Note: the PDK is modified. The flow below ran on ASAP7 with modified .lib files, in which the cells' delays, pin capacitances and power were randomly rescaled. The results are therefore not those of the original ASAP7. The other PDK files (.lef, .gds, wire RC) are unchanged.

[src/rtl/multicycle_ctrl_pkg.sv]
// Shared types and encodings for the multi-cycle MIPS-subset sequencer.
package mcu_pkg;

  typedef enum logic [2:0] {
    ST_FETCH  = 3'd0,
    ST_DECODE = 3'd1,
    ST_EXEC   = 3'd2,
    ST_MEM    = 3'd3,
    ST_WB     = 3'd4
  } state_t;

  // ALU operation codes
  localparam logic [3:0] ALU_NONE = 4'b0000;
  localparam logic [3:0] ALU_OR   = 4'b0001;
  localparam logic [3:0] ALU_ADD  = 4'b0010;
  localparam logic [3:0] ALU_SLT  = 4'b0111;
  localparam logic [3:0] ALU_ADDU = 4'b1000;
  localparam logic [3:0] ALU_SUBU = 4'b1010;

  // Next-PC source select
  localparam logic [1:0] PCSRC_SEQ  = 2'd0;
  localparam logic [1:0] PCSRC_BEQ  = 2'd1;
  localparam logic [1:0] PCSRC_JUMP = 2'd2;
  localparam logic [1:0] PCSRC_JR   = 2'd3;

  // Register-file destination select
  localparam logic [1:0] REGDST_RT  = 2'd0;
  localparam logic [1:0] REGDST_RD  = 2'd1;
  localparam logic [1:0] REGDST_R31 = 2'd2;

  // Register-file write-data select
  localparam logic [1:0] MTR_ALU  = 2'd0;
  localparam logic [1:0] MTR_MEM  = 2'd1;
  localparam logic [1:0] MTR_LINK = 2'd2;
  localparam logic [1:0] MTR_IMM  = 2'd3;

  // Immediate extension mode
  localparam logic [1:0] EXT_ZERO = 2'd0;
  localparam logic [1:0] EXT_LUI  = 2'd1;
  localparam logic [1:0] EXT_SIGN = 2'd2;

  // One-hot instruction flags as produced by the IR field decoder
  typedef struct packed {
    logic addu;
    logic subu;
    logic ori;
    logic lw;
    logic sw;
    logic beq;
    logic lui;
    logic addi;
    logic addiu;
    logic slt;
    logic j;
    logic jal;
    logic jr;
  } flags_t;

  // True when exactly one instruction flag is set
  function automatic logic is_onehot(input flags_t f);
    logic [3:0] cnt;
    cnt = 4'd0;
    for (int i = 0; i < 13; i++) begin
      cnt = cnt + {3'b000, f[i]};
    end
    return (cnt == 4'd1);
  endfunction

endpackage

[src/rtl/multicycle_ctrl_if.sv]
// Handshake/control bundle between the sequencer (master) and the datapath (slave).
interface multicycle_ctrl_if #(parameter int CNT_W = 32);
  logic addu, subu, ori, lw, sw, beq, lui, addi, addiu, slt, j, jal, jr;
  logic zero;
  logic mem_ready;
  logic mem_req;
  logic IrWrite;
  logic PcWrite;
  logic [1:0] PcSrc;
  logic RegWrite;
  logic [1:0] RegDst;
  logic [1:0] MemtoReg;
  logic MemWrite;
  logic ALUsrc;
  logic [3:0] ALUctr;
  logic [1:0] ExtOp;
  logic [2:0] state;
  logic illegal;
  logic [CNT_W-1:0] instr_cnt;

  modport master (
    input  addu, subu, ori, lw, sw, beq, lui, addi, addiu, slt, j, jal, jr,
    input  zero, mem_ready,
    output mem_req, IrWrite, PcWrite, PcSrc, RegWrite, RegDst, MemtoReg,
    output MemWrite, ALUsrc, ALUctr, ExtOp, state, illegal, instr_cnt
  );

  modport slave (
    output addu, subu, ori, lw, sw, beq, lui, addi, addiu, slt, j, jal, jr,
    output zero, mem_ready,
    input  mem_req, IrWrite, PcWrite, PcSrc, RegWrite, RegDst, MemtoReg,
    input  MemWrite, ALUsrc, ALUctr, ExtOp, state, illegal, instr_cnt
  );
endinterface

[src/rtl/multicycle_ctrl_field_dec.sv]
// Combinational mapping from instruction flags to datapath field selects.
// The sequencer decides in which states these fields are actually driven.
module multicycle_field_dec
  import mcu_pkg::*;
(
  input  flags_t     i_flags,
  output logic       o_alusrc,
  output logic [3:0] o_aluctr,
  output logic [1:0] o_extop,
  output logic [1:0] o_regdst,
  output logic [1:0] o_memtoreg
);

  // Per-instruction field table; unlisted fields keep their idle values
  always_comb begin
    o_alusrc   = 1'b0;
    o_aluctr   = ALU_NONE;
    o_extop    = EXT_SIGN;
    o_regdst   = REGDST_RT;
    o_memtoreg = MTR_ALU;
    if (i_flags.addu) begin
      o_aluctr = ALU_ADDU;
      o_regdst = REGDST_RD;
    end else if (i_flags.subu) begin
      o_aluctr = ALU_SUBU;
      o_regdst = REGDST_RD;
    end else if (i_flags.slt) begin
      o_aluctr = ALU_SLT;
      o_regdst = REGDST_RD;
    end else if (i_flags.ori) begin
      o_alusrc = 1'b1;
      o_aluctr = ALU_OR;
      o_extop  = EXT_ZERO;
    end else if (i_flags.addi) begin
      o_alusrc = 1'b1;
      o_aluctr = ALU_ADD;
    end else if (i_flags.addiu) begin
      o_alusrc = 1'b1;
      o_aluctr = ALU_ADDU;
    end else if (i_flags.lui) begin
      o_extop    = EXT_LUI;
      o_memtoreg = MTR_IMM;
    end else if (i_flags.lw) begin
      o_alusrc   = 1'b1;
      o_aluctr   = ALU_ADD;
      o_memtoreg = MTR_MEM;
    end else if (i_flags.sw) begin
      o_alusrc = 1'b1;
      o_aluctr = ALU_ADD;
    end else if (i_flags.beq) begin
      o_aluctr = ALU_SUBU;
    end else if (i_flags.jal) begin
      o_regdst   = REGDST_R31;
      o_memtoreg = MTR_LINK;
    end else if (i_flags.j || i_flags.jr) begin
      // Pure PC redirects use no ALU/register fields
      o_aluctr = ALU_NONE;
    end else begin
      o_alusrc = 1'b0;
    end
  end

endmodule

[src/rtl/multicycle_ctrl.sv]
// Multi-cycle FETCH/DECODE/EXEC/MEM/WB sequencer for the MIPS-subset datapath.
// Outputs are Moore/Mealy decodes of the current state so that an asynchronous
// reset immediately presents FETCH values (mem_req high) on the bus.
module multicycle_ctrl
  import mcu_pkg::*;
#(
  parameter int CNT_W = 32
) (
  input  logic               clk,
  input  logic               reset,
  multicycle_ctrl_if.master  bus
);

  state_t           r_state;
  state_t           w_next;
  logic [CNT_W-1:0] r_cnt;
  logic             w_retire;
  flags_t           w_flags;
  logic             w_onehot;
  logic             w_alu_cls;

  logic       w_dec_alusrc;
  logic [3:0] w_dec_aluctr;
  logic [1:0] w_dec_extop;
  logic [1:0] w_dec_regdst;
  logic [1:0] w_dec_memtoreg;

  logic       w_mem_req, w_irwrite, w_pcwrite, w_regwrite, w_memwrite;
  logic       w_alusrc, w_illegal;
  logic [1:0] w_pcsrc, w_regdst, w_memtoreg, w_extop;
  logic [3:0] w_aluctr;

  assign w_flags = {bus.addu, bus.subu, bus.ori, bus.lw, bus.sw, bus.beq, bus.lui,
                    bus.addi, bus.addiu, bus.slt, bus.j, bus.jal, bus.jr};
  assign w_onehot  = is_onehot(w_flags);
  assign w_alu_cls = w_flags.addu | w_flags.subu | w_flags.slt | w_flags.ori |
                     w_flags.addi | w_flags.addiu | w_flags.lui;

  multicycle_field_dec u_field_dec (
    .i_flags    (w_flags),
    .o_alusrc   (w_dec_alusrc),
    .o_aluctr   (w_dec_aluctr),
    .o_extop    (w_dec_extop),
    .o_regdst   (w_dec_regdst),
    .o_memtoreg (w_dec_memtoreg)
  );

  // State register; reset abandons any instruction in flight
  always_ff @(posedge clk or posedge reset) begin
    if (reset) begin
      r_state <= ST_FETCH;
    end else begin
      r_state <= w_next;
    end
  end

  // Retired-instruction counter, wraps naturally at 2^CNT_W
  always_ff @(posedge clk or posedge reset) begin
    if (reset) begin
      r_cnt <= {CNT_W{1'b0}};
    end else if (w_retire) begin
      r_cnt <= r_cnt + {{(CNT_W-1){1'b0}}, 1'b1};
    end else begin
      r_cnt <= r_cnt;
    end
  end

  // Next-state and control-strobe decode; unreachable codes behave as FETCH
  always_comb begin
    w_next     = ST_FETCH;
    w_retire   = 1'b0;
    w_mem_req  = 1'b0;
    w_irwrite  = 1'b0;
    w_pcwrite  = 1'b0;
    w_pcsrc    = PCSRC_SEQ;
    w_regwrite = 1'b0;
    w_regdst   = REGDST_RT;
    w_memtoreg = MTR_ALU;
    w_memwrite = 1'b0;
    w_alusrc   = 1'b0;
    w_aluctr   = ALU_NONE;
    w_extop    = EXT_SIGN;
    w_illegal  = 1'b0;
    case (r_state)
      ST_DECODE: begin
        if (w_onehot) begin
          w_next = ST_EXEC;
        end else begin
          w_illegal = 1'b1;
          w_next    = ST_FETCH;
        end
      end
      ST_EXEC: begin
        w_alusrc = w_dec_alusrc;
        w_aluctr = w_dec_aluctr;
        w_extop  = w_dec_extop;
        if (w_alu_cls) begin
          w_next = ST_WB;
        end else if (w_flags.lw || w_flags.sw) begin
          w_next = ST_MEM;
        end else if (w_flags.beq) begin
          w_pcsrc   = PCSRC_BEQ;
          w_pcwrite = bus.zero;
          w_retire  = 1'b1;
        end else if (w_flags.j) begin
          w_pcsrc   = PCSRC_JUMP;
          w_pcwrite = 1'b1;
          w_retire  = 1'b1;
        end else if (w_flags.jr) begin
          w_pcsrc   = PCSRC_JR;
          w_pcwrite = 1'b1;
          w_retire  = 1'b1;
        end else if (w_flags.jal) begin
          w_pcsrc    = PCSRC_JUMP;
          w_pcwrite  = 1'b1;
          w_regwrite = 1'b1;
          w_regdst   = w_dec_regdst;
          w_memtoreg = w_dec_memtoreg;
          w_retire   = 1'b1;
        end else begin
          // Flags vanished after DECODE: drop the instruction unretired
          w_next = ST_FETCH;
        end
      end
      ST_MEM: begin
        w_mem_req  = 1'b1;
        w_memwrite = w_flags.sw;
        if (!bus.mem_ready) begin
          w_next = ST_MEM;
        end else if (w_flags.lw) begin
          w_next = ST_WB;
        end else begin
          w_retire = w_flags.sw;
          w_next   = ST_FETCH;
        end
      end
      ST_WB: begin
        w_regwrite = 1'b1;
        w_alusrc   = w_dec_alusrc;
        w_aluctr   = w_dec_aluctr;
        w_extop    = w_dec_extop;
        w_regdst   = w_dec_regdst;
        w_memtoreg = w_dec_memtoreg;
        w_retire   = 1'b1;
        w_next     = ST_FETCH;
      end
      default: begin
        // ST_FETCH and the unused encodings
        w_mem_req = 1'b1;
        if (bus.mem_ready) begin
          w_irwrite = 1'b1;
          w_pcwrite = 1'b1;
          w_pcsrc   = PCSRC_SEQ;
          w_next    = ST_DECODE;
        end else begin
          w_next = ST_FETCH;
        end
      end
    endcase
  end

  assign bus.mem_req   = w_mem_req;
  assign bus.IrWrite   = w_irwrite;
  assign bus.PcWrite   = w_pcwrite;
  assign bus.PcSrc     = w_pcsrc;
  assign bus.RegWrite  = w_regwrite;
  assign bus.RegDst    = w_regdst;
  assign bus.MemtoReg  = w_memtoreg;
  assign bus.MemWrite  = w_memwrite;
  assign bus.ALUsrc    = w_alusrc;
  assign bus.ALUctr    = w_aluctr;
  assign bus.ExtOp     = w_extop;
  assign bus.state     = r_state;
  assign bus.illegal   = w_illegal;
  assign bus.instr_cnt = r_cnt;

endmodule

[src/flat_wrapper.sv]
// flat-port wrapper written by rule: the top's interface ports become plain ports
module multicycle_ctrl_flat import mcu_pkg::*;
#(
  parameter int CNT_W = 32
)
  (clk, reset, bus_addu, bus_subu, bus_ori, bus_lw, bus_sw, bus_beq, bus_lui, bus_addi, bus_addiu, bus_slt, bus_j, bus_jal, bus_jr, bus_zero, bus_mem_ready, bus_mem_req, bus_IrWrite, bus_PcWrite, bus_PcSrc, bus_RegWrite, bus_RegDst, bus_MemtoReg, bus_MemWrite, bus_ALUsrc, bus_ALUctr, bus_ExtOp, bus_state, bus_illegal, bus_instr_cnt);
  multicycle_ctrl_if #(.CNT_W(CNT_W)) bus_i ();
  input  logic clk;
  input  logic reset;
  input wire logic [$bits(bus_i.addu)-1:0] bus_addu;
  input wire logic [$bits(bus_i.subu)-1:0] bus_subu;
  input wire logic [$bits(bus_i.ori)-1:0] bus_ori;
  input wire logic [$bits(bus_i.lw)-1:0] bus_lw;
  input wire logic [$bits(bus_i.sw)-1:0] bus_sw;
  input wire logic [$bits(bus_i.beq)-1:0] bus_beq;
  input wire logic [$bits(bus_i.lui)-1:0] bus_lui;
  input wire logic [$bits(bus_i.addi)-1:0] bus_addi;
  input wire logic [$bits(bus_i.addiu)-1:0] bus_addiu;
  input wire logic [$bits(bus_i.slt)-1:0] bus_slt;
  input wire logic [$bits(bus_i.j)-1:0] bus_j;
  input wire logic [$bits(bus_i.jal)-1:0] bus_jal;
  input wire logic [$bits(bus_i.jr)-1:0] bus_jr;
  input wire logic [$bits(bus_i.zero)-1:0] bus_zero;
  input wire logic [$bits(bus_i.mem_ready)-1:0] bus_mem_ready;
  output wire logic [$bits(bus_i.mem_req)-1:0] bus_mem_req;
  output wire logic [$bits(bus_i.IrWrite)-1:0] bus_IrWrite;
  output wire logic [$bits(bus_i.PcWrite)-1:0] bus_PcWrite;
  output wire logic [$bits(bus_i.PcSrc)-1:0] bus_PcSrc;
  output wire logic [$bits(bus_i.RegWrite)-1:0] bus_RegWrite;
  output wire logic [$bits(bus_i.RegDst)-1:0] bus_RegDst;
  output wire logic [$bits(bus_i.MemtoReg)-1:0] bus_MemtoReg;
  output wire logic [$bits(bus_i.MemWrite)-1:0] bus_MemWrite;
  output wire logic [$bits(bus_i.ALUsrc)-1:0] bus_ALUsrc;
  output wire logic [$bits(bus_i.ALUctr)-1:0] bus_ALUctr;
  output wire logic [$bits(bus_i.ExtOp)-1:0] bus_ExtOp;
  output wire logic [$bits(bus_i.state)-1:0] bus_state;
  output wire logic [$bits(bus_i.illegal)-1:0] bus_illegal;
  output wire logic [$bits(bus_i.instr_cnt)-1:0] bus_instr_cnt;
  assign bus_i.addu = bus_addu;
  assign bus_i.subu = bus_subu;
  assign bus_i.ori = bus_ori;
  assign bus_i.lw = bus_lw;
  assign bus_i.sw = bus_sw;
  assign bus_i.beq = bus_beq;
  assign bus_i.lui = bus_lui;
  assign bus_i.addi = bus_addi;
  assign bus_i.addiu = bus_addiu;
  assign bus_i.slt = bus_slt;
  assign bus_i.j = bus_j;
  assign bus_i.jal = bus_jal;
  assign bus_i.jr = bus_jr;
  assign bus_i.zero = bus_zero;
  assign bus_i.mem_ready = bus_mem_ready;
  assign bus_mem_req = bus_i.mem_req;
  assign bus_IrWrite = bus_i.IrWrite;
  assign bus_PcWrite = bus_i.PcWrite;
  assign bus_PcSrc = bus_i.PcSrc;
  assign bus_RegWrite = bus_i.RegWrite;
  assign bus_RegDst = bus_i.RegDst;
  assign bus_MemtoReg = bus_i.MemtoReg;
  assign bus_MemWrite = bus_i.MemWrite;
  assign bus_ALUsrc = bus_i.ALUsrc;
  assign bus_ALUctr = bus_i.ALUctr;
  assign bus_ExtOp = bus_i.ExtOp;
  assign bus_state = bus_i.state;
  assign bus_illegal = bus_i.illegal;
  assign bus_instr_cnt = bus_i.instr_cnt;
  multicycle_ctrl #(.CNT_W(CNT_W)) u_core (.clk(clk), .reset(reset), .bus(bus_i));
endmodule
[config.mk]
export PLATFORM = asap7
export DESIGN_NAME = multicycle_ctrl_flat
export DESIGN_NICKNAME = d
export VERILOG_FILES = /design/src/rtl/multicycle_ctrl_pkg.sv /design/src/rtl/multicycle_ctrl_if.sv /design/src/rtl/multicycle_ctrl_field_dec.sv /design/src/rtl/multicycle_ctrl.sv /design/src/flat_wrapper.sv
export SDC_FILE = /design/constraint.sdc
export NUM_CORES = 1
export LEC_CHECK = 0
export BUFFER_PORTS_ARGS = -buffer_cell BUFx4_ASAP7_75t_R
export CAP_MARGIN = 0
export CORE_MARGIN = 1
export CORE_UTILIZATION = 43
export CORNER = TC
export CTS_CLUSTER_DIAMETER = 15
export CTS_CLUSTER_SIZE = 10
export DETAILED_ROUTE_END_ITERATION = 8
export PLACE_DENSITY_LB_ADDON = 0.3
export SYNTH_ARGS = -nofsm -noshare
export SYNTH_HDL_FRONTEND = slang
export SYNTH_SLANG_ARGS = --single-unit
export TC_NLDM_LIB_FILES = /design/modified/asap7sc7p5t_AO_RVT_TT_nldm_211120.lib /design/modified/asap7sc7p5t_INVBUF_RVT_TT_nldm_220122.lib /design/modified/asap7sc7p5t_OA_RVT_TT_nldm_211120.lib /design/modified/asap7sc7p5t_SIMPLE_RVT_TT_nldm_211120.lib /design/modified/asap7sc7p5t_SEQ_RVT_TT_nldm_220123.lib
[constraint.sdc]
# times in ps, capacitances in fF
create_clock -name clk -period 960 [get_ports clk]
set_clock_uncertainty 10 [all_clocks]
set_input_delay 240 -clock clk [delete_from_list [all_inputs] [get_ports clk]]
set_output_delay 240 -clock clk [all_outputs]
set_load 1 [all_outputs]
[asap7_excerpts/config.mk]
# Some lines of asap7/config.mk
# A value set with ?= is a default, which the design's own settings replace.
export DONT_USE_CELLS          = *x1p*_ASAP7* *xp*_ASAP7*
export DONT_USE_CELLS          += SDF* ICG*
export IO_PLACER_H             ?= M4
export IO_PLACER_V             ?= M5
export PLACE_DENSITY ?= 0.60
export MIN_ROUTING_LAYER       ?= M2
export MIN_CLK_ROUTING_LAYER   ?= M4
export MAX_ROUTING_LAYER       ?= M7
[asap7_excerpts/tech.lef]
# Some lines of asap7/lef/asap7_tech_1x_201209.lef
LAYER M1
  TYPE ROUTING ;
  DIRECTION VERTICAL ;
  PITCH 0.036 ;
  WIDTH 0.018 ;
END M1
LAYER M2
  TYPE ROUTING ;
  DIRECTION HORIZONTAL ;
  WIDTH 0.018 ;
  PITCH 0.045 0.036 ;
END M2
LAYER M3
  TYPE ROUTING ;
  DIRECTION VERTICAL ;
  PITCH 0.036 ;
  WIDTH 0.018 ;
END M3
LAYER M4
  TYPE ROUTING ;
  DIRECTION HORIZONTAL ;
  PITCH 0.048 ;
  WIDTH 0.024 ;
END M4
LAYER M5
  TYPE ROUTING ;
  DIRECTION VERTICAL ;
  PITCH 0.048 ;
  WIDTH 0.024 ;
END M5
LAYER M6
  TYPE ROUTING ;
  DIRECTION HORIZONTAL ;
  PITCH 0.064 ;
  WIDTH 0.032 ;
END M6
LAYER M7
  TYPE ROUTING ;
  DIRECTION VERTICAL ;
  PITCH 0.064 ;
  WIDTH 0.032 ;
  TYPE ROUTING ;
  DIRECTION VERTICAL ;
END M7
# Some lines of asap7/lef/asap7sc7p5t_28_R_1x_220121a.lef
SITE asap7sc7p5t
  CLASS CORE ;
  SIZE 0.054 BY 0.270 ;
END asap7sc7p5t
[asap7_excerpts/setRC.tcl]
# Some lines of asap7/setRC.tcl
# kohm/um and fF/um, for estimates until the routed wires are extracted.
set_layer_rc -layer M2 -resistance 4.62311E-02 -capacitance 1.84542E-01
set_layer_rc -layer M3 -resistance 3.63251E-02 -capacitance 1.53955E-01
set_layer_rc -layer M4 -resistance 2.03083E-02 -capacitance 1.89434E-01
set_layer_rc -layer M5 -resistance 1.93005E-02 -capacitance 1.71593E-01
set_layer_rc -layer M6 -resistance 1.18619E-02 -capacitance 1.76146E-01
set_layer_rc -layer M7 -resistance 1.25311E-02 -capacitance 1.47030E-01
set_wire_rc -signal -resistance 3.23151E-02 -capacitance 1.73323E-01
set_wire_rc -clock -resistance 5.13971E-02 -capacitance 1.44549E-01
[asap7_excerpts/modified/cells.lib]
/* modified .lib (not the original values) */
/* An excerpt, not the whole library; the values are the modified ones that the flow read. Cells:
   for some kinds of gate, the type with the most total area after synthesis of run 1. Some cells of
   the worst setup path after layout of run 1 are included. Some of that path's arcs have their
   delay table, with only the index points near the path's slews and loads. Of an arc's conditions,
   only those that set its delay on the path are kept. Further tables are examples, with their first
   few index points only. Units and nominal conditions, the same in each file, are given once.
   Everything else is left out. */
/* /design/modified/asap7sc7p5t_AO_RVT_TT_nldm_211120.lib (modified) */
library (asap7sc7p5t_AO_RVT_TT_nldm_211120) {
  delay_model : table_lookup;
  capacitive_load_unit (1,ff);
  leakage_power_unit : "1pW";
  time_unit : "1ps";
  voltage_unit : "1V";
  nom_voltage : 0.7;
  lu_table_template (delay_template_7x7_x1) {
    variable_1 : input_net_transition;
    variable_2 : total_output_net_capacitance;
  }
  cell (AO21x1_ASAP7_75t_R) {
    area : 0.08748;
    leakage_power () {
      value : 70.3731;
    }
    pin (Y) {
      direction : output;
      function : "(A1 * A2) + (B)";
      max_capacitance : 46.08;
      timing () {
        related_pin : "A1";
        timing_sense : positive_unate;
        timing_type : combinational;
        cell_rise (delay_template_7x7_x1) {
          index_1 ("5, 10");
          index_2 ("0.72, 1.44, 2.88");
          values ( \
            "19.5211, 23.3525, 30.3147", \
            "20.8182, 24.6478, 31.6036" \
          );
        }
      }
    }
    pin (A1) {
      direction : input;
      capacitance : 0.417019;
      rise_capacitance : 0.417019;
      fall_capacitance : 0.410609;
    }
    pin (A2) {
      direction : input;
      capacitance : 0.427515;
      rise_capacitance : 0.427515;
      fall_capacitance : 0.427207;
    }
    pin (B) {
      direction : input;
      capacitance : 0.428053;
      rise_capacitance : 0.423382;
      fall_capacitance : 0.428053;
    }
  }
}
/* /design/modified/asap7sc7p5t_INVBUF_RVT_TT_nldm_220122.lib (modified) */
library (asap7sc7p5t_INVBUF_RVT_TT_nldm_211120) {
  lu_table_template (delay_template_7x7_x1) {
    variable_1 : input_net_transition;
    variable_2 : total_output_net_capacitance;
  }
  power_lut_template (power_template_7x7_x1) {
    variable_1 : input_transition_time;
    variable_2 : total_output_net_capacitance;
  }
  cell (BUFx2_ASAP7_75t_R) {
    area : 0.0729;
    leakage_power () {
      value : 83.2199;
    }
    pin (Y) {
      direction : output;
      function : "A";
      max_capacitance : 92.16;
    }
    pin (A) {
      direction : input;
      capacitance : 0.560993;
      rise_capacitance : 0.560993;
      fall_capacitance : 0.560941;
    }
  }
  cell (BUFx6f_ASAP7_75t_R) {
    area : 0.1458;
    pin (Y) {
      direction : output;
      function : "A";
      max_capacitance : 184.32;
      timing () {
        related_pin : "A";
        timing_sense : positive_unate;
        timing_type : combinational;
        cell_rise (delay_template_7x7_x1) {
          index_1 ("5, 10, 20");
          index_2 ("2.88, 5.76");
          values ( \
            "28.2027, 32.852", \
            "31.5262, 36.1659", \
            "37.873, 42.4938" \
          );
        }
        cell_fall (delay_template_7x7_x1) {
          index_1 ("10, 20");
          index_2 ("2.88, 5.76");
          values ( \
            "33.9567, 38.2775", \
            "40.82, 45.0795" \
          );
        }
      }
    }
    pin (A) {
      direction : input;
      capacitance : 1.26301;
      rise_capacitance : 1.26177;
      fall_capacitance : 1.26301;
    }
  }
  cell (INVx1_ASAP7_75t_R) {
    area : 0.04374;
    leakage_power () {
      value : 26.6026;
    }
    pin (Y) {
      direction : output;
      function : "!A";
      max_capacitance : 46.08;
      timing () {
        related_pin : "A";
        timing_sense : negative_unate;
        timing_type : combinational;
        cell_rise (delay_template_7x7_x1) {
          index_1 ("5, 10, 20");
          index_2 ("0.72, 1.44");
          values ( \
            "8.56487, 12.2032", \
            "10.7872, 14.4037", \
            "14.3756, 18.9331" \
          );
        }
      }
      internal_power () {
        related_pin : "A";
        rise_power (power_template_7x7_x1) {
          index_1 ("5, 10");
          index_2 ("0.72, 1.44");
          values ( \
            "0.0899662, 0.0923202", \
            "0.0860154, 0.0882361" \
          );
        }
      }
    }
    pin (A) {
      direction : input;
      capacitance : 0.477345;
      rise_capacitance : 0.477345;
      fall_capacitance : 0.477128;
    }
  }
}
/* /design/modified/asap7sc7p5t_OA_RVT_TT_nldm_211120.lib (modified) */
library (asap7sc7p5t_OA_RVT_TT_nldm_211120) {
  lu_table_template (delay_template_7x7_x1) {
    variable_1 : input_net_transition;
    variable_2 : total_output_net_capacitance;
  }
  cell (OA31x2_ASAP7_75t_R) {
    area : 0.2187;
    pin (Y) {
      direction : output;
      function : "(A1 * B1) + (A2 * B1) + (A3 * B1)";
      max_capacitance : 92.16;
      timing () {
        related_pin : "A3";
        timing_sense : positive_unate;
        timing_type : combinational;
        cell_rise (delay_template_7x7_x1) {
          index_1 ("20, 40");
          index_2 ("1.44, 2.88, 5.76");
          values ( \
            "51.7371, 58.5702, 70.2087", \
            "61.8874, 68.7847, 80.4357" \
          );
        }
      }
    }
    pin (A1) {
      direction : input;
      capacitance : 0.643682;
      rise_capacitance : 0.631861;
      fall_capacitance : 0.643682;
    }
    pin (A2) {
      direction : input;
      capacitance : 0.647011;
      rise_capacitance : 0.636375;
      fall_capacitance : 0.647011;
    }
    pin (A3) {
      direction : input;
      capacitance : 0.776457;
      rise_capacitance : 0.776457;
      fall_capacitance : 0.775384;
    }
    pin (B1) {
      direction : input;
      capacitance : 0.366314;
      rise_capacitance : 0.366314;
      fall_capacitance : 0.360656;
    }
  }
  cell (OAI21x1_ASAP7_75t_R) {
    area : 0.11664;
    leakage_power () {
      value : 74.2451;
    }
    pin (Y) {
      direction : output;
      function : "(!A1 * !A2) + (!B)";
      max_capacitance : 46.08;
    }
    pin (A1) {
      direction : input;
      capacitance : 0.812052;
      rise_capacitance : 0.812052;
      fall_capacitance : 0.800847;
    }
    pin (A2) {
      direction : input;
      capacitance : 0.695323;
      rise_capacitance : 0.695323;
      fall_capacitance : 0.695268;
    }
    pin (B) {
      direction : input;
      capacitance : 0.913004;
      rise_capacitance : 0.911442;
      fall_capacitance : 0.913004;
    }
  }
}
/* /design/modified/asap7sc7p5t_SIMPLE_RVT_TT_nldm_211120.lib (modified) */
library (asap7sc7p5t_SIMPLE_RVT_TT_nldm_211120) {
  lu_table_template (delay_template_7x7_x1) {
    variable_1 : input_net_transition;
    variable_2 : total_output_net_capacitance;
  }
  power_lut_template (power_template_7x7_x1) {
    variable_1 : input_transition_time;
    variable_2 : total_output_net_capacitance;
  }
  cell (AND3x1_ASAP7_75t_R) {
    area : 0.08748;
    leakage_power () {
      value : 54.4104;
    }
    pin (Y) {
      direction : output;
      function : "(A * B * C)";
      max_capacitance : 46.08;
    }
    pin (A) {
      direction : input;
      capacitance : 0.60155;
      rise_capacitance : 0.600884;
      fall_capacitance : 0.60155;
    }
    pin (B) {
      direction : input;
      capacitance : 0.564075;
      rise_capacitance : 0.564075;
      fall_capacitance : 0.551923;
    }
    pin (C) {
      direction : input;
      capacitance : 0.563336;
      rise_capacitance : 0.563336;
      fall_capacitance : 0.550063;
    }
  }
  cell (AND4x1_ASAP7_75t_R) {
    area : 0.10206;
    pin (Y) {
      direction : output;
      function : "(A * B * C * D)";
      max_capacitance : 46.08;
      timing () {
        related_pin : "C";
        timing_sense : positive_unate;
        timing_type : combinational;
        cell_rise (delay_template_7x7_x1) {
          index_1 ("20, 40");
          index_2 ("0.72, 1.44, 2.88");
          values ( \
            "50.5172, 57.0688, 68.0884", \
            "55.7977, 62.4108, 73.4867" \
          );
        }
      }
    }
    pin (A) {
      direction : input;
      capacitance : 0.606512;
      rise_capacitance : 0.605332;
      fall_capacitance : 0.606512;
    }
    pin (B) {
      direction : input;
      capacitance : 0.563571;
      rise_capacitance : 0.563571;
      fall_capacitance : 0.551992;
    }
    pin (C) {
      direction : input;
      capacitance : 0.56029;
      rise_capacitance : 0.56029;
      fall_capacitance : 0.546812;
    }
    pin (D) {
      direction : input;
      capacitance : 0.579135;
      rise_capacitance : 0.579135;
      fall_capacitance : 0.565898;
    }
  }
  cell (MAJx2_ASAP7_75t_R) {
    area : 0.13122;
    leakage_power () {
      value : 94.3877;
    }
    pin (Y) {
      direction : output;
      function : "(A * B) + (A * C) + (B * C)";
      max_capacitance : 92.16;
      timing () {
        related_pin : "A";
        timing_sense : positive_unate;
        timing_type : combinational;
        cell_rise (delay_template_7x7_x1) {
          index_1 ("5, 10");
          index_2 ("1.44, 2.88");
          values ( \
            "27.2581, 32.095", \
            "29.1136, 33.9409" \
          );
        }
      }
    }
    pin (A) {
      direction : input;
      capacitance : 0.418333;
      rise_capacitance : 0.418078;
      fall_capacitance : 0.418333;
    }
    pin (B) {
      direction : input;
      capacitance : 0.789397;
      rise_capacitance : 0.783139;
      fall_capacitance : 0.789397;
    }
    pin (C) {
      direction : input;
      capacitance : 0.671307;
      rise_capacitance : 0.671307;
      fall_capacitance : 0.670725;
    }
  }
  cell (NAND2x1_ASAP7_75t_R) {
    area : 0.08748;
    leakage_power () {
      value : 81.1996;
    }
    pin (Y) {
      direction : output;
      function : "(!A) + (!B)";
      max_capacitance : 46.08;
      timing () {
        related_pin : "A";
        timing_sense : negative_unate;
        timing_type : combinational;
        cell_rise (delay_template_7x7_x1) {
          index_1 ("5, 10, 20");
          index_2 ("0.72, 1.44, 2.88");
          values ( \
            "12.9714, 16.6766, 23.9035", \
            "15.1156, 18.9425, 26.1453", \
            "19.6884, 23.4431, 30.7351" \
          );
        }
      }
    }
    pin (A) {
      direction : input;
      capacitance : 1.03969;
      rise_capacitance : 1.03969;
      fall_capacitance : 1.00167;
    }
    pin (B) {
      direction : input;
      capacitance : 1.03985;
      rise_capacitance : 1.03829;
      fall_capacitance : 1.03985;
    }
  }
  cell (NOR2x1_ASAP7_75t_R) {
    area : 0.08748;
    leakage_power () {
      value : 57.444;
    }
    pin (Y) {
      direction : output;
      function : "(!A * !B)";
      max_capacitance : 46.08;
      timing () {
        related_pin : "B";
        timing_sense : negative_unate;
        timing_type : combinational;
        cell_fall (delay_template_7x7_x1) {
          index_1 ("20, 40");
          index_2 ("0.72, 1.44");
          values ( \
            "12.0326, 15.2791", \
            "15.7366, 20.1616" \
          );
        }
      }
    }
    pin (A) {
      direction : input;
      capacitance : 0.811102;
      rise_capacitance : 0.780632;
      fall_capacitance : 0.811102;
    }
    pin (B) {
      direction : input;
      capacitance : 0.823916;
      rise_capacitance : 0.823916;
      fall_capacitance : 0.821915;
    }
  }
  cell (OR3x1_ASAP7_75t_R) {
    area : 0.08748;
    leakage_power () {
      value : 65.1991;
    }
    pin (Y) {
      direction : output;
      function : "(A) + (B) + (C)";
      max_capacitance : 46.08;
      timing () {
        related_pin : "A";
        timing_sense : positive_unate;
        timing_type : combinational;
        cell_rise (delay_template_7x7_x1) {
          index_1 ("5, 10");
          index_2 ("0.72, 1.44");
          values ( \
            "17.9613, 22.0927", \
            "20.2235, 24.3471" \
          );
        }
      }
    }
    pin (A) {
      direction : input;
      capacitance : 0.544188;
      rise_capacitance : 0.544188;
      fall_capacitance : 0.542259;
    }
    pin (B) {
      direction : input;
      capacitance : 0.508817;
      rise_capacitance : 0.498404;
      fall_capacitance : 0.508817;
    }
    pin (C) {
      direction : input;
      capacitance : 0.50908;
      rise_capacitance : 0.497695;
      fall_capacitance : 0.50908;
    }
  }
  cell (TIEHIx1_ASAP7_75t_R) {
    area : 0.04374;
    leakage_power () {
      value : 0.73654;
    }
    pin (H) {
      direction : output;
      function : "1";
    }
  }
  cell (XNOR2x2_ASAP7_75t_R) {
    area : 0.16038;
    leakage_power () {
      value : 210.518;
    }
    pin (Y) {
      direction : output;
      function : "(A * B) + (!A * !B)";
      max_capacitance : 92.16;
      timing () {
        related_pin : "A";
        timing_sense : negative_unate;
        timing_type : combinational;
        when : "!B";
        cell_rise (delay_template_7x7_x1) {
          index_1 ("5, 10, 20, 40, 80");
          index_2 ("1.44, 2.88, 5.76");
          values ( \
            "56.9994, 63.5358, 75.3616", \
            "59.6437, 66.1628, 78.0236", \
            "64.6353, 71.1475, 82.9908", \
            "72.7034, 79.235, 91.0895", \
            "83.9677, 90.4766, 102.333" \
          );
        }
      }
      timing () {
        related_pin : "B";
        timing_sense : negative_unate;
        timing_type : combinational;
        when : "!A";
        cell_fall (delay_template_7x7_x1) {
          index_1 ("5, 10, 20");
          index_2 ("1.44, 2.88, 5.76");
          values ( \
            "67.2351, 74.4341, 86.1384", \
            "70.1578, 77.2902, 89.005", \
            "75.3293, 82.5095, 94.2087" \
          );
        }
      }
      internal_power () {
        related_pin : "B";
        when : "!A";
        rise_power (power_template_7x7_x1) {
          index_1 ("5, 10, 20");
          index_2 ("1.44, 2.88, 5.76");
          values ( \
            "0.499485, 0.50748, 0.515336", \
            "0.495447, 0.50311, 0.510678", \
            "0.4895, 0.497163, 0.505162" \
          );
        }
      }
    }
    pin (A) {
      direction : input;
      capacitance : 0.680859;
      rise_capacitance : 0.677875;
      fall_capacitance : 0.680859;
    }
    pin (B) {
      direction : input;
      capacitance : 0.658244;
      rise_capacitance : 0.658244;
      fall_capacitance : 0.585039;
    }
  }
}
/* /design/modified/asap7sc7p5t_SEQ_RVT_TT_nldm_220123.lib (modified) */
library (asap7sc7p5t_SEQ_RVT_TT_nldm_220123) {
  lu_table_template (delay_template_7x7) {
    variable_1 : input_net_transition;
    variable_2 : total_output_net_capacitance;
  }
  power_lut_template (passive_power_template_7x1) {
    variable_1 : input_transition_time;
  }
  cell (DFFASRHQNx1_ASAP7_75t_R) {
    area : 0.37908;
    leakage_power () {
      value : 167.362;
    }
    pin (QN) {
      direction : output;
      function : "IQN";
      max_capacitance : 46.08;
      timing () {
        related_pin : "CLK";
        timing_sense : non_unate;
        timing_type : rising_edge;
        cell_rise (delay_template_7x7) {
          index_1 ("5, 10");
          index_2 ("0.72, 1.44");
          values ( \
            "77.9547, 85.8384", \
            "80.5763, 88.4573" \
          );
        }
      }
    }
    pin (CLK) {
      direction : input;
      capacitance : 0.45827;
      rise_capacitance : 0.45827;
      fall_capacitance : 0.456485;
      internal_power () {
        when : "(!D * !RESETN * !SETN * !QN)";
        rise_power (passive_power_template_7x1) {
          index_1 ("5, 10");
          values ( \
            "0.253663, 0.250903" \
          );
        }
      }
    }
    pin (D) {
      direction : input;
      capacitance : 0.556062;
      rise_capacitance : 0.556062;
      fall_capacitance : 0.553167;
    }
    pin (RESETN) {
      direction : input;
      capacitance : 0.732392;
      rise_capacitance : 0.732392;
      fall_capacitance : 0.729951;
    }
    pin (SETN) {
      direction : input;
      capacitance : 1.06866;
      rise_capacitance : 1.06647;
      fall_capacitance : 1.06866;
    }
    ff (IQN,IQNN) {
      clear : "!SETN";
      clocked_on : "CLK";
      next_state : "!D";
      preset : "!RESETN";
    }
  }
}
(results with the modified .lib)
# Yosys cells after proc, flatten, opt, wreduce, memory -nomap -nowiden
# Cells that the tools add are included.
[word_totals] regBits=35 in_bits=17 out_inout_bits=54
[op_classes] addsub=13 eq_ne=5 n_mux=100 bitwise=6 reduce_logical=5
[op_table] op="$mux W2" count=47
[op_table] op="$add A4 B1 Y4" count=11
[op_table] op="$mux W4" count=11
[op_table] op="$mux W1" count=33
[op_table] op="$add A32 B1 Y32 const B" count=1
[op_table] op="$pmux W3 S4" count=1
[op_table] op="$mux W3" count=3
[op_table] op="$pmux W2 S2" count=2
[op_table] op="$eq A3 B2 Y1 const B" count=2
[op_table] op="$or A1 B1 Y1" count=6
[op_table] op="$reduce_or A3 Y1" count=2
[op_table] op="$eq A4 B1 Y1 const B" count=1
[op_table] op="$pmux W1 S2" count=2
[op_table] op="$reduce_or A4 Y1" count=1
[op_table] op="$eq A3 B1 Y1 const B" count=1
[op_table] op="$eq A3 B3 Y1 const B" count=1
[op_table] op="$pmux W1 S3" count=1
[op_table] op="$add A1 B1 Y2" count=1
[op_table] op="$reduce_or A2 Y1" count=1
[op_table] op="$logic_or A1 B1 Y1" count=1

# Longest topological paths before layout
# Gate-level depths: netlist of run 1.
[logic_depth] depth_word=18 depth_mapped=9 ltp_nobuf=8

# Hierarchy
# Synthesis of run 1 repeated with hierarchy kept, for this count alone.
[hier_totals] hier_cells=287 area_unflattened_um2=37.602
[by_module_without_submodules] mod="multicycle_ctrl" instances=1 cells_each=256 area_each_um2=34.525 seq_area_each_um2=13.268
[by_module_without_submodules] mod="multicycle_field_dec" instances=1 cells_each=31 area_each_um2=3.076 seq_area_each_um2=0.000

# Least setup slack after synthesis of run 1
# Ideal clock, no wire load.
[synth_path] path_kind="input-to-output" startpoint="in bus_ori" endpoint="out bus_illegal" arrival_ps=665.9 required_time_ps=710.0 setup_slack_ps=44.1 cell_stages=8 path_buffers=1 path_cell_list="BUFx6f -> XNOR2x2 -> XNOR2x2 -> XNOR2x2 -> XNOR2x2 -> AND4x1 -> OA31x2 -> NOR2x1"
[synth_between] elab_chain_cells=6
[synth_lines] element="from (decl)" line="flat_wrapper.sv:12" source="input wire logic [$bits(bus_i.ori)-1:0] bus_ori;"
[synth_lines] element="$add A4 B1 Y4 (3 in a row)" line="multicycle_ctrl_pkg.sv:64" source="cnt = cnt + {3'b000, f[i]};"
[synth_lines] element="$eq A4 B1 Y1" line="multicycle_ctrl_pkg.sv:66" source="return (cnt == 4'd1);"
[synth_lines] element="$mux W1" line="multicycle_ctrl.sv:86" source="if (w_onehot) begin"
[synth_lines] element="$mux W1" line="multicycle_ctrl.sv:84" source="case (r_state)"
[synth_lines] element="to (decl)" line="flat_wrapper.sv:37" source="output wire logic [$bits(bus_i.illegal)-1:0] bus_illegal;"
# Every way passes these cells.

# Worst setup path after layout of run 1
[layout_path] startpoint="in bus_jal" endpoint="out bus_illegal"
[layout_between] elab_chain_cells=15
[layout_lines] element="from (decl)" line="flat_wrapper.sv:21" source="input wire logic [$bits(bus_i.jal)-1:0] bus_jal;"
[layout_lines] element="$add A1 B1 Y2" line="multicycle_ctrl_pkg.sv:64"
[layout_lines] element="$add A4 B1 Y4 (11 in a row)" line="multicycle_ctrl_pkg.sv:64"
[layout_lines] element="$eq A4 B1 Y1" line="multicycle_ctrl_pkg.sv:66"
[layout_lines] element="$mux W1" line="multicycle_ctrl.sv:86"
[layout_lines] element="$mux W1" line="multicycle_ctrl.sv:84"
# Every way passes these cells.

# Use of the excerpt's cells after synthesis of run 1
[synth_cells_by_type] cell_type="DFFASRHQNx1" count=35 area_um2=13.268
[synth_cells_by_type] cell_type="XNOR2x2" count=32 area_um2=5.132
[synth_cells_by_type] cell_type="INVx1" count=51 area_um2=2.231
[synth_cells_by_type] cell_type="OR3x1" count=18 area_um2=1.575
[synth_cells_by_type] cell_type="NOR2x1" count=17 area_um2=1.487
[synth_cells_by_type] cell_type="AND3x1" count=11 area_um2=0.962
[synth_cells_by_type] cell_type="AO21x1" count=7 area_um2=0.612
[synth_cells_by_type] cell_type="NAND2x1" count=6 area_um2=0.525
[synth_cells_by_type] cell_type="BUFx2" count=7 area_um2=0.510
[synth_cells_by_type] cell_type="OAI21x1" count=4 area_um2=0.467
[synth_cells_by_type] cell_type="BUFx6f" count=3 area_um2=0.437
[synth_cells_by_type] cell_type="MAJx2" count=3 area_um2=0.394
[synth_cells_by_type] cell_type="OA31x2" count=1 area_um2=0.219
[synth_cells_by_type] cell_type="AND4x1" count=2 area_um2=0.204
[synth_cells_by_type] cell_type="TIEHIx1" count=1 area_um2=0.044
[synth_cells_by_type] cell_type="other types (14)" count=59 area_um2=6.590
[synth_cells_by_type] cell_type="total" count=257 area_um2=34.657

# Slew, load and delay along the final worst setup path of run 1
# With extracted wires. A load is pins plus wire; the timer also models wire resistance, so a delay can differ from the table's value at that load.
[layout_path_start] path_kind="input-to-output" input_arrival_ps=240.0
[layout_arcs] cell_type="BUFx6f" pins="A->Y" edges="rise->rise" wire_delay_in_ps=0.1 input_slew_ps=0.4 fanout=2 load_fF=1.79 cell_delay_ps=23.3
[layout_arcs] cell_type="XNOR2x2" pins="A->Y" edges="rise->fall" wire_delay_in_ps=0.2 input_slew_ps=13.3 fanout=1 load_fF=0.75 cell_delay_ps=68.4
[layout_arcs] cell_type="XNOR2x2" pins="A->Y" edges="fall->rise" wire_delay_in_ps=0.0 input_slew_ps=18.6 fanout=1 load_fF=0.73 cell_delay_ps=60.7
[layout_arcs] cell_type="XNOR2x2" pins="B->Y" edges="rise->fall" wire_delay_in_ps=0.1 input_slew_ps=18.5 fanout=2 load_fF=1.55 cell_delay_ps=75.0
[layout_arcs] cell_type="XNOR2x2" pins="A->Y" edges="fall->rise" wire_delay_in_ps=0.1 input_slew_ps=24.4 fanout=3 load_fF=2.34 cell_delay_ps=70.4
[layout_arcs] cell_type="AND4x1" pins="C->Y" edges="rise->rise" wire_delay_in_ps=0.2 input_slew_ps=32.6 fanout=1 load_fF=0.94 cell_delay_ps=55.9
[layout_arcs] cell_type="OA31x2" pins="A3->Y" edges="rise->rise" wire_delay_in_ps=0.1 input_slew_ps=26.9 fanout=2 load_fF=1.74 cell_delay_ps=56.6
[layout_arcs] cell_type="NOR2x1" pins="B->Y" edges="rise->fall" wire_delay_in_ps=0.2 input_slew_ps=26.1 fanout=1 load_fF=1.35 cell_delay_ps=16.3
[layout_arcs] cell_type="BUFx6f" pins="A->Y" edges="fall->fall" wire_delay_in_ps=0.1 input_slew_ps=16.8 fanout=1 load_fF=1.13 cell_delay_ps=36.0
[layout_capture] arrival_ps=703.7 required_time_ps=710.0 setup_slack_ps=6.3

(results with the modified .lib)
==> results of run 1 <==
-- critical path: cells and delay by family --
family	cells	cell delay (ps)
compound gates	1	57
xor+xnor	4	274
buf+inv	2	59
simple gates	2	72
-- kinds of logic (layout without fill, tap and decap cells) --
family | after synthesis | after routing
buf+inv | 63 | 143
fa+ha+maj | 3 | 3
compound gates | 27 | 27
other cells | 1 | 35
simple gates | 90 | 90
xor+xnor | 38 | 38
flops | 35 | 35
-- sequential cells by signal (all words and copies together) (netlist names) --
signal                cells
u_core.bus.state          3
u_core.bus.instr_cnt     32
-- cells in the final DEF (no fill, tap or decap), types with 11 or more instances in the layout --
master       count
AND3x1          11
BUFx3           14
BUFx4           63
DFFASRHQNx1     35
INVx1           50
NOR2x1          17
OR2x2           11
OR3x1           18
OR4x1           15
TIEHIx1         35
XNOR2x2         32
-- power breakdown --
group | total, W | internal, W | leakage (nW) | switching, W
Sequential | 0.0000387 | 0.0000359 | 3.75 | 0.00000278
Combinational | 0.0000261 | 0.0000144 | 24.9 | 0.0000117
Clock | 0.0000217 | 0.00000528 | 0.433 | 0.0000165
Total | 0.0000866 | 0.0000556 | 29.1 | 0.0000309
-- through the flow --
step           setup WS [ps]  cells  hold WS (ps)  TNS (ps)  utilization, %
2_1_floorplan          44.07    291         80.39         0               -
3_3_place_gp          -25.23    427         83.56    -32.06           58.81
3_5_place_dp          -29.28    427         86.29    -33.88           58.81
4_1_cts               0.8861    435         84.06         0           60.32
5_1_grt               -2.829    435         88.26    -2.829           60.70
6_report               6.255    435         83.03         0           60.70
-- layer usage --
layer / routed length [µm] / share of wire, %
M4: 62 / 9.0
M5: 32 / 4.6
M3: 341 / 49
M6: 0 / 0
M2: 253 / 37
M7: 0 / 0
-- cell type report --
cell class	count	area, µm²
Fill cell	435	30.25
Multi-Input combinational cell	158	17.99
Sequential cell	35	13.27
Timing Repair Buffer	84	8.908
Inverter	51	2.245
Tap cell	64	1.866
Tie cell	35	1.531
Clock inverter	3	0.5540
Clock buffer	5	0.3645
-- how the worst max path moves through the flow --
stage / end / depth (start not counted) / from / slack, ps
2_1_floorplan: bus_illegal / 8 / bus_ori / 44
3_3_place_gp: bus_illegal / 9 / bus_jal / -25
3_5_place_dp: bus_illegal / 9 / bus_jal / -29
4_1_cts: bus_illegal / 9 / bus_jal / 0.9
5_1_grt: bus_illegal / 9 / bus_addiu / -3
6_report: bus_illegal / 9 / bus_jal / 6
-- timing repair --
item                                    in CTS  in global routing
endpoints found under the setup margin       2                  1
pin swaps                                   11                  8
setup buffers                                0                  0
hold buffers                                 0                  0
resized for setup                           12                  4
==> impl_results.md, run 1 <==
* Detail Route Antenna Nets at 0
* Slew headroom at between 40% and 50%
* DRC at 0
* Core area at 76.98 µm²
* Top cells by count, synth: INVx1 (51), DFFASRHQNx1 (35), XNOR2x2 (32), OR3x1 (18), NOR2x1 (17)
* Starting DRT DRC Count at 43
* Total power at ~0.000087 W
* Post-synthesis compound-gate area fraction at 9.129%
* Ratio of final minimum period to clock period at 99.35%
* CTS root buffer: BUFx2
* Final Hold Viols at 0
* Min-delay src: u_core.bus.instr_cnt[31]$_DFFE_PP0P_
* Worst-margin pin slew at 179.6 ps
* Max FO, Critical Path at 3
* Largest net degree at the start of global routing at 36
* Synth Flop Type: DFFASRHQNx1
* # IOs at 71
* Minimum clock period at 953.7 ps
* WL/cell at 1.584 µm
* Die Wd at 10.98 µm
* Share of layout cells above drive strength 1 at 41.78%
* Area leader, netlist: DFFASRHQNx1
* Cell area after placement at 45.27 µm²
* Hold crit path type: reg2reg
* Synth top area share at a little under two fifths
* CP Data Arrival Time at 704 ps
* Critical path's most frequent cell: XNOR2x2
* Max Cap Viol at 0
* Design area at 46.73 µm²
* Crit path largest cell delay at 75 ps
* Max VDD drop at 0.6404 mV
* Detail Placement HPWL at 568.2 µm
* Achievable frequency at 1.049 GHz
* First-pass DRT Iterations at 3
* Grt M3 use at 14.46%
* GR Util All Layers at 7.030%
* H-Tree Depth at 2
* Final GP Congestion at 0.5782
* Worst r2r src: u_core.bus.instr_cnt[2]$_DFFE_PP0P_
* Die Ht at roughly 11 µm
* Sequential area share after synthesis at between 30% and 40%
* Worst-path clk slew at 73 ps
* Worst R2R End: u_core.bus.instr_cnt[31]$_DFFE_PP0P_
* Max Slew Vio Count at 0
* Area grow syn2layout at 34.83%
* Port Buffers at 70
* CP Class: in2out
* Skew-Pair Late Insertion Delay at between 100 and 150 ps
* CTS max path bufs at 2
* M2 Use GR at 14.97%
* Most Used Layer, Global Route: M2
* Starting density of the core at 45.02%
* Slowest stage cell, crit path: XNOR2x2
* Worst hold endpoint: u_core.bus.instr_cnt[31]$_DFFE_PP0P_
* Yosys warnings at 1
* Req. time, crit path at 710 ps
* Synthesized area at around 35 µm²
* Clock Sinks at 35
* Cell Pwr Density at 1852 mW/mm²
* Main combinational cell family by area after synthesis: simple AND/OR/NAND/NOR gates
* Crit path cell chain: BUFx6f, XNOR2x2, XNOR2x2, XNOR2x2, XNOR2x2, AND4x1, OA31x2, NOR2x1, BUFx6f
* Die area at 120.5 µm²
* Post-synthesis adder-cell area fraction at 1.136%
* Lkg Pwr at 29.09 nW
* Yosys cell types at 29
* R2r setup slk at 342 ps
* Xor and xnor area share after synthesis at 17.84%
* Register bit total from synthesis at 35
* Final net count at 387
* Startpoint Class: input port
* Most common cell in the synthesized netlist: INVx1
* Final wirelength at 689 µm
* Crit path capture type: output pin
* Simple-gate share of the synthesized area at 23.81%
* Total number of vias at 2,568
* Vias in the first global route at 2,551
* Main area contributors after synthesis: DFFASRHQNx1 (38%), XNOR2x2 (15%), INVx1 (6.4%)
* First-pass GRT wire length at 1130 µm
* CTS tree: done
* CTS Buf Count at 5
* Grt M4 use at 2.676%
* Worst reg-to-reg path cell count at 7
* Status: completed
* Row count at 32
* RSZ-0062 raised after global routing: yes
* Post-synthesis average cell area at 0.1349 µm²
* Vias per Instance at 5.903
* Final setup violation count at 0
* Total congestion overflow at 0
* Number of stages on the worst hold path at 1
* Async set-reset flop share out of synthesis at 100.0%
* # diodes at 0
* Mapped Cells at 257
(Power assumes the default switching activity.)
==> run 2, diff against run 1 <==
--- a/config.mk
+++ b/config.mk
@@ -14,6 +14,7 @@
 export CTS_CLUSTER_SIZE = 10
 export DETAILED_ROUTE_END_ITERATION = 8
 export PLACE_DENSITY_LB_ADDON = 0.3
+export RECOVER_POWER = 25
 export SYNTH_ARGS = -nofsm -noshare
 export SYNTH_HDL_FRONTEND = slang
 export SYNTH_SLANG_ARGS = --single-unit
==> constraint.sdc (replaced) <==
# times in ps, capacitances in fF
create_clock -name clk -period 810 [get_ports clk]
set_clock_uncertainty 10 [all_clocks]
set_input_delay 202.5 -clock clk [delete_from_list [all_inputs] [get_ports clk]]
set_output_delay 202.5 -clock clk [all_outputs]
set_load 1 [all_outputs]
(results with the modified .lib)
==> impl_results.md, run 2 (synthesis gave the netlist of run 1 again) <==
* Status: finished, violations left
* CTS tree: done
* Worst-path clk slew at 67 ps (-6 ps)
* Cell Pwr Density at 2144 mW/mm² (+16%)
* Comb pwr share at 31.4% (+1.2 points)
* Slew headroom at -13.79% (-58 points)
* Die area at 120.5 µm² (unchanged)
* Clock network fraction of design power at 23.5% (-1.6 points)
* Final Hold Viols at 0 (unchanged)
* Fin cells at 445 (+2.3%)
* Crit path setup slack, layout at -74.99 ps (-81.24 ps)
* GR Util All Layers at 7.328% (+0.30 points)
* Detail Placement HPWL at 577.8 µm (+1.7%)
* Core area at 76.98 µm² (unchanged)
* Skew-Pair Late Insertion Delay at 112 ps (about the same)
* Multi-input logic area at 17.99 µm² (unchanged)
* CTS Buf Count at 5 (unchanged)
* Area grow syn2layout at 37.36%
* # diodes at 0 (unchanged)
* Lkg Pwr at 30.16 nW (+3.7%)
* Clock Sinks at 35 (unchanged)
* Starting density of the core at 45.02% (unchanged)
* Min Hold Slack at 80.56 ps (-2.469 ps)
* Minimum clock period at 885.0 ps
* Port Buffers at 70 (unchanged)
* Worst reg-to-reg path cell count at 7 (unchanged)
* Final GP Congestion at 0.6130 (+6.0%)
* Detail Route Antenna Nets at 0 (unchanged)
* Hold crit path type: reg2reg
* Most common cell after layout, fill and taps aside: BUFx4
* Most frequent cells in the layout: BUFx4 (62), INVx1 (50), DFFASRHQNx1 (35), TIEHIx1 (35), XNOR2x2 (32)
* Max FO, Critical Path at 3 (unchanged)
* Fillcell total at 435 (unchanged)
* Final Core Density at 61.84% (+1.1 points)
* Vias per Instance at 5.876 (-0.46%)
* Starting DRT DRC Count at 40 (-7.0%)
* Placed cells at 436 (+2.1%)
* Largest net degree at the start of global routing at 36 (unchanged)
* Failing checks: slew limit, setup timing
* Min-delay src: u_core.bus.instr_cnt[31]$_DFFE_PP0P_
* Startpoint Class: input port
* Ratio of final minimum period to clock period at 109.3%
* Vias in the first global route at 2,502 (-1.9%)
* CP Data Arrival Time at 672 ps (-31 ps)
* First-pass DRT Iterations at 3 (unchanged)
* Setup crit start: bus_addiu
* Worst r2r src: u_core.bus.instr_cnt[2]$_DFFE_PP0P_
* Number of flip-flops in the largest register at 32 (unchanged)
* Max VDD drop at 0.6759 mV (+5.5%)
* CTS max path bufs at 2 (unchanged)
* Storage element area at 13.27 µm² (unchanged)
* Die Ht at 10.98 µm (unchanged)
* First-pass GRT wire length at 1177 µm (+4.2%)
* Max Cap Viol at 0 (unchanged)
* Achievable frequency at roughly 1.1 GHz
* Worst R2R End: u_core.bus.instr_cnt[31]$_DFFE_PP0P_
* CTS root buffer: BUFx2
* H-Tree Depth at 2 (unchanged)
* Final net count at 397 (+2.6%)
* R2r setup slk at 186 ps (-156 ps)
* Row count at 32 (unchanged)
* Final wirelength at 706 µm (+2.5%)
* Sw Share at 35.31% (-0.42 points)
* Req. time, crit path at 598 ps (-112 ps)
* Switching power total at 0.00003604 W (+17%)
* Share of layout cells above drive strength 1 at 43.31% (+1.5 points)
* Worst-margin pin slew at 364.1 ps (+184.5 ps)
* Total number of vias at 2,615 (+1.8%)
* # IOs at 71 (unchanged)
* Max Slew Vio Count at 36 (+36)
* Flop pwr share at 45.1% (+0.4 points)
* Total congestion overflow at 0 (unchanged)
* CP Class: in2out
* Critical Path Sink: bus_illegal
* Die Wd at 10.98 µm (unchanged)
* Total power at 0.0001021 W (+18%)
* Internal at 0.00006599 W (+19%)
* WL/cell at 1.587 µm (+0.16%)
* RSZ-0062 raised after global routing: yes
* Crit path capture type: output pin
* Final setup violation count at 4 (+4)
* DRC at 0 (unchanged)
[run 2: worst min path at each step]
stage,cells past startpoint,to
floorplan,1,u_core.bus.instr_cnt[31]$_DFFE_PP0P_
global placement,1,u_core.bus.instr_cnt[31]$_DFFE_PP0P_
detailed placement,1,u_core.bus.instr_cnt[31]$_DFFE_PP0P_
CTS,1,u_core.bus.instr_cnt[31]$_DFFE_PP0P_
global route,1,u_core.bus.instr_cnt[31]$_DFFE_PP0P_
finish,1,u_core.bus.instr_cnt[31]$_DFFE_PP0P_
[run 2: layout make-up]
| cell class | count | area share, % |
|---|---|---|
| Timing Repair Buffer | 94 | 21.13 |
| Clock buffer | 5 | 0.7657 |
| Clock inverter | 3 | 0.5819 |
| Tie cell | 35 | 3.216 |
| Tap cell | 64 | 3.920 |
| Inverter | 51 | 4.717 |
| Sequential cell | 35 | 27.87 |
| Multi-Input combinational cell | 158 | 37.79 |
[run 2: metrics by stage]
| step | worst slack [ps] | area, µm² | TNS [ps] |
|---|---|---|---|
| floorplan | -25.11 | 36.26 | -25.11 |
| global placement | -99.61 | 46.06 | -303.1 |
| detailed placement | -105.0 | 46.06 | -323.7 |
| CTS | -73.22 | 47.22 | -173.7 |
| global route | -84.94 | 47.60 | -196.8 |
| finish | -74.99 | 47.60 | -141.9 |
[run 2: metal layers]
layer,vias up,routed length [µm],GRT usage [%]
M5,0,34,2.366
M2,1401,262,16.32
M4,42,64,2.346
M7,-,0,0
M3,149,344,14.74
M1,1023,-,-
M6,0,0,0
[run 2: power by group through the flow]
stage | registers, W | logic (W) | clock network, W
2_1_floorplan | 0.0000467 | 0.0000210 | 0
3_3_place_gp | 0.0000473 | 0.0000310 | 0
3_5_place_dp | 0.0000474 | 0.0000311 | 0
4_1_cts | 0.0000459 | 0.0000319 | 0.0000246
5_1_grt | 0.0000463 | 0.0000338 | 0.0000262
6_report | 0.0000460 | 0.0000320 | 0.0000240
[run 2: repair_timing]
action	4_1_cts	5_1_grt
endpoints found under the setup margin	5	5
hold buffers	0	0
pin swaps	15	7
hold endpoints to repair	0	0
resized for setup	16	7
gates cloned	0	0
setup buffers	0	1
[run 2: critical path, cell delays in order]
cell and delay (ps):
BUFx12f 23, XNOR2x2 69, XNOR2x2 63, XNOR2x2 77
XNOR2x2 71, AND4x1 57, OA31x2 58, NOR2x1 16
BUFx6f 36
==> run 3, diff against run 2 <==
--- a/config.mk
+++ b/config.mk
@@ -5,6 +5,7 @@
 export SDC_FILE = /design/constraint.sdc
 export NUM_CORES = 1
 export LEC_CHECK = 0
+export ABC_AREA = 1
 export BUFFER_PORTS_ARGS = -buffer_cell BUFx4_ASAP7_75t_R
 export CAP_MARGIN = 0
 export CORE_MARGIN = 1
(results with the modified .lib)
==> impl_results.md, run 3 <==
* Starting density of the core at 43.85% (-1.2 points)
* Port Buffers at 70 (unchanged)
* Worst hold endpoint: u_core.bus.instr_cnt[31]$_DFFE_PP0P_
* CP Class: in2out
* Async set-reset flop share out of synthesis at 100.0% (unchanged)
* Number of flip-flops in the largest register at 32 (unchanged)
* Top cells by count, synth: INVx1 (87), NOR2x1 (71), DFFASRHQNx1 (35), NAND2x1 (23), NOR3x1 (22)
* Ratio of final minimum period to clock period at 97.87% (-11 points)
* Design area at 54.46 µm² (+14%)
* Vias per Instance at 5.593 (-4.8%)
* Lkg Pwr at 29.35 nW (-2.7%)
* GR Util All Layers at 7.117% (-0.21 points)
* Mapped Cells at 358 (+39%)
* CTS tree: done
* DRC at 0 (unchanged)
* # diodes at 0 (unchanged)
* CTS Buf Count at 5 (unchanged)
* Final GP Congestion at 0.5359 (-13%)
* Fillcell total at 545 (+25%)
* Sequential area share after synthesis at 31.67% (-6.6 points)
* Main area contributors after synthesis: DFFASRHQNx1 (32%), NOR2x1 (15%), INVx1 (9.1%)
* CP top delay family: simple AND/OR/NAND/NOR gates
* Minimum clock period at 792.7 ps (-92.27 ps)
* Die area at 140.9 µm² (+17%)
* Detail Route Antenna Nets at 0 (unchanged)
* Crit path capture type: output pin
* Largest net degree at the start of global routing at 36 (unchanged)
* Die Ht at 11.87 µm (+8.1%)
* Slowest stage cell, crit path: BUFx6f
* Skew-Pair Late Insertion Delay at 110 ps (-2 ps)
* Post-synthesis average cell area at 0.1170 µm² (-13%)
* Synth Flop Type: DFFASRHQNx1
* Yosys warnings at 1 (unchanged)
* Detail Placement HPWL at 644.1 µm (+11%)
* # IOs at 71 (unchanged)
* Final wirelength at 782 µm (+11%)
* Cell area after placement at 52.52 µm² (+14%)
* Worst R2R End: u_core.bus.instr_cnt[3]$_DFFE_PP0P_
* Worst-path clk slew at 67 ps (about the same)
* Row count at 36 (+13%)
* Req. time, crit path at 598 ps (about the same)
* First-pass DRT Iterations at 2 (-1)
* Slew headroom at -15.58% (-1.8 points)
* Area grow syn2layout at 30.00%
* Total power at 0.0001036 W (+1.5%)
* Final Hold Viols at 0 (unchanged)
* Register bit total from synthesis at 35 (unchanged)
* Hold crit path type: reg2reg
* Failing checks: slew limit
* RSZ-0062 raised after global routing: yes
* Critical path's most frequent cell: NOR2x1
* Most common cell after layout, fill and taps aside: INVx1
* Max Slew Vio Count at 36 (unchanged)
* Vias in the first global route at 3,143 (+26%)
* Total number of vias at 3,048 (+17%)
* Die Wd at 11.87 µm (+8.1%)
* Yosys cell types at 32 (+10%)
* H-Tree Depth at 2 (unchanged)
* Critical path buffers and inverters at 3 (+1)
* Core area at 95.53 µm² (+24%)
* Status: finished, violations left
* Crit path cell chain: BUFx12f, NOR2x2, INVx3, AOI21x1, NOR2x1, NOR2x1, NOR3x1, NOR2x1, NOR2x1, NOR3x1, NOR2x1, NOR2x1, NOR2x1, NOR2x1, NOR3x1, NOR3x1, NOR2x1, BUFx6f
* Starting DRT DRC Count at 56 (+40%)
* Final net count at 490 (+23%)
* Clock Sinks at 35 (unchanged)
* Worst r2r src: u_core.bus.state[1]$_DFF_PP0_
* Share of layout cells above drive strength 1 at 34.04% (-9.3 points)
* Min-delay src: u_core.bus.instr_cnt[31]$_DFFE_PP0P_
* First-pass GRT wire length at 1330 µm (+13%)
* Synth top area share at 31.67% (-6.6 points)
* Final setup violation count at 0 (-4)
* WL/cell at 1.435 µm (-9.6%)
* CTS root buffer: BUFx2
* Number of stages on the worst hold path at 2 (+1)
* CTS max path bufs at 2 (unchanged)
* Worst-margin pin slew at 369.9 ps (+5.741 ps)
* Max FO, Critical Path at 4 (+1)
* CTS Hold Buffers Added at 0 (unchanged)
* Most frequent cells in the layout: INVx1 (78), NOR2x1 (66), BUFx4 (64)
* Most common cell in the synthesized netlist: INVx1
* Crit path largest cell delay at 36 ps (-41 ps)
* R2r setup slk at 240 ps (+54 ps)
* Synthesized area at 41.89 µm² (+21%)
* Cell Pwr Density at 1902 mW/mm² (-11%)
* Total congestion overflow at 0 (unchanged)
* CP Data Arrival Time at 580 ps (-92 ps)
* Startpoint Class: input port
* Max Cap Viol at 0 (unchanged)
* Area leader, netlist: DFFASRHQNx1
* Worst reg-to-reg path cell count at 10 (+3)
* Achievable frequency at 1.261 GHz (+12%)
* Max VDD drop at 0.7758 mV (+15%)
==> run 3: how the worst max path moves through the flow <==
stage | slack (ps) | depth (start not counted) | start | endpoint
finish | 17 | 18 | bus_jal | bus_illegal
global route | -8 | 18 | bus_jal | bus_illegal
CTS | 9 | 17 | bus_j | bus_illegal
detailed placement | -29 | 16 | bus_sw | bus_illegal
global placement | -19 | 16 | bus_sw | bus_illegal
floorplan | 84 | 14 | bus_sw | bus_illegal
==> run 3: repair_timing <==
item | 4_1_cts | 5_1_grt
endpoints found under the setup margin | 1 | 1
setup buffers | 2 | 2
pin swaps | 13 | 6
gates resized for setup | 26 | 6
==> run 3: metal layers <==
layer	part of all wire [%]	wire length, µm	vias up	track usage [%]
M1	-	-	1255	-
M2	38	298	1619	15.49
M3	48	375	139	14.67
M4	9.5	74	35	2.792
M5	4.2	33	0	1.717
M6	0	0	0	0
M7	0	0	-	0
==> run 3: worst register-to-register path, delay by kind of cell (launching register included) <==
family	cells	stage delay, ps
buf+inv	2	34
xor+xnor	1	58
flops	1	128
simple gates	7	317
==> run 3: logic make-up (layout without fill, tap and decap cells) <==
kind of cell | count (synthesis) | count (layout) | share of synthesized area (%)
simple gates | 159 | 159 | 37.87
xor+xnor | 23 | 23 | 8.911
buf+inv | 109 | 190 | 13.37
flops | 35 | 35 | 31.67
compound gates | 31 | 31 | 8.075
other cells | 1 | 35 | 0.1044
==> run 3: area by class of cell <==
type / instances / area [µm²] / share of cell area, %
clock inverters: 2 / 0.1895 / 0.3481
inverters: 99 / 4.826 / 8.862
clock buffers: 5 / 0.3645 / 0.6693
multi-input cells: 213 / 23.40 / 42.97
flip-flops and latches: 35 / 13.27 / 24.36
repair buffers: 84 / 8.777 / 16.12
well taps: 72 / 2.100 / 3.855
tie cells: 35 / 1.531 / 2.811
==> run 3: stage by stage <==
stage | setup WS (ps) | utilization [%] | TNS [ps] | hold WS, ps | cells
after floorplan | 84.17 | - | 0 | 86.67 | 392
final | 17.28 | 57.01 | 0 | 87.47 | 545
after detailed placement | -29.14 | 54.98 | -29.14 | 91.04 | 534
after global routing | -7.906 | 57.01 | -7.906 | 93.67 | 545
after CTS | 9.211 | 56.50 | 0 | 89.16 | 543
after global placement | -18.58 | 54.98 | -18.58 | 89.79 | 534
==> run 3: where the power goes <==
part	total [W]	internal [W]	leakage [nW]	switching, W
sequential	0.0000421	0.0000385	3.28	0.00000366
clock	0.0000229	0.00000513	0.328	0.0000178
combinational	0.0000385	0.0000180	25.7	0.0000205
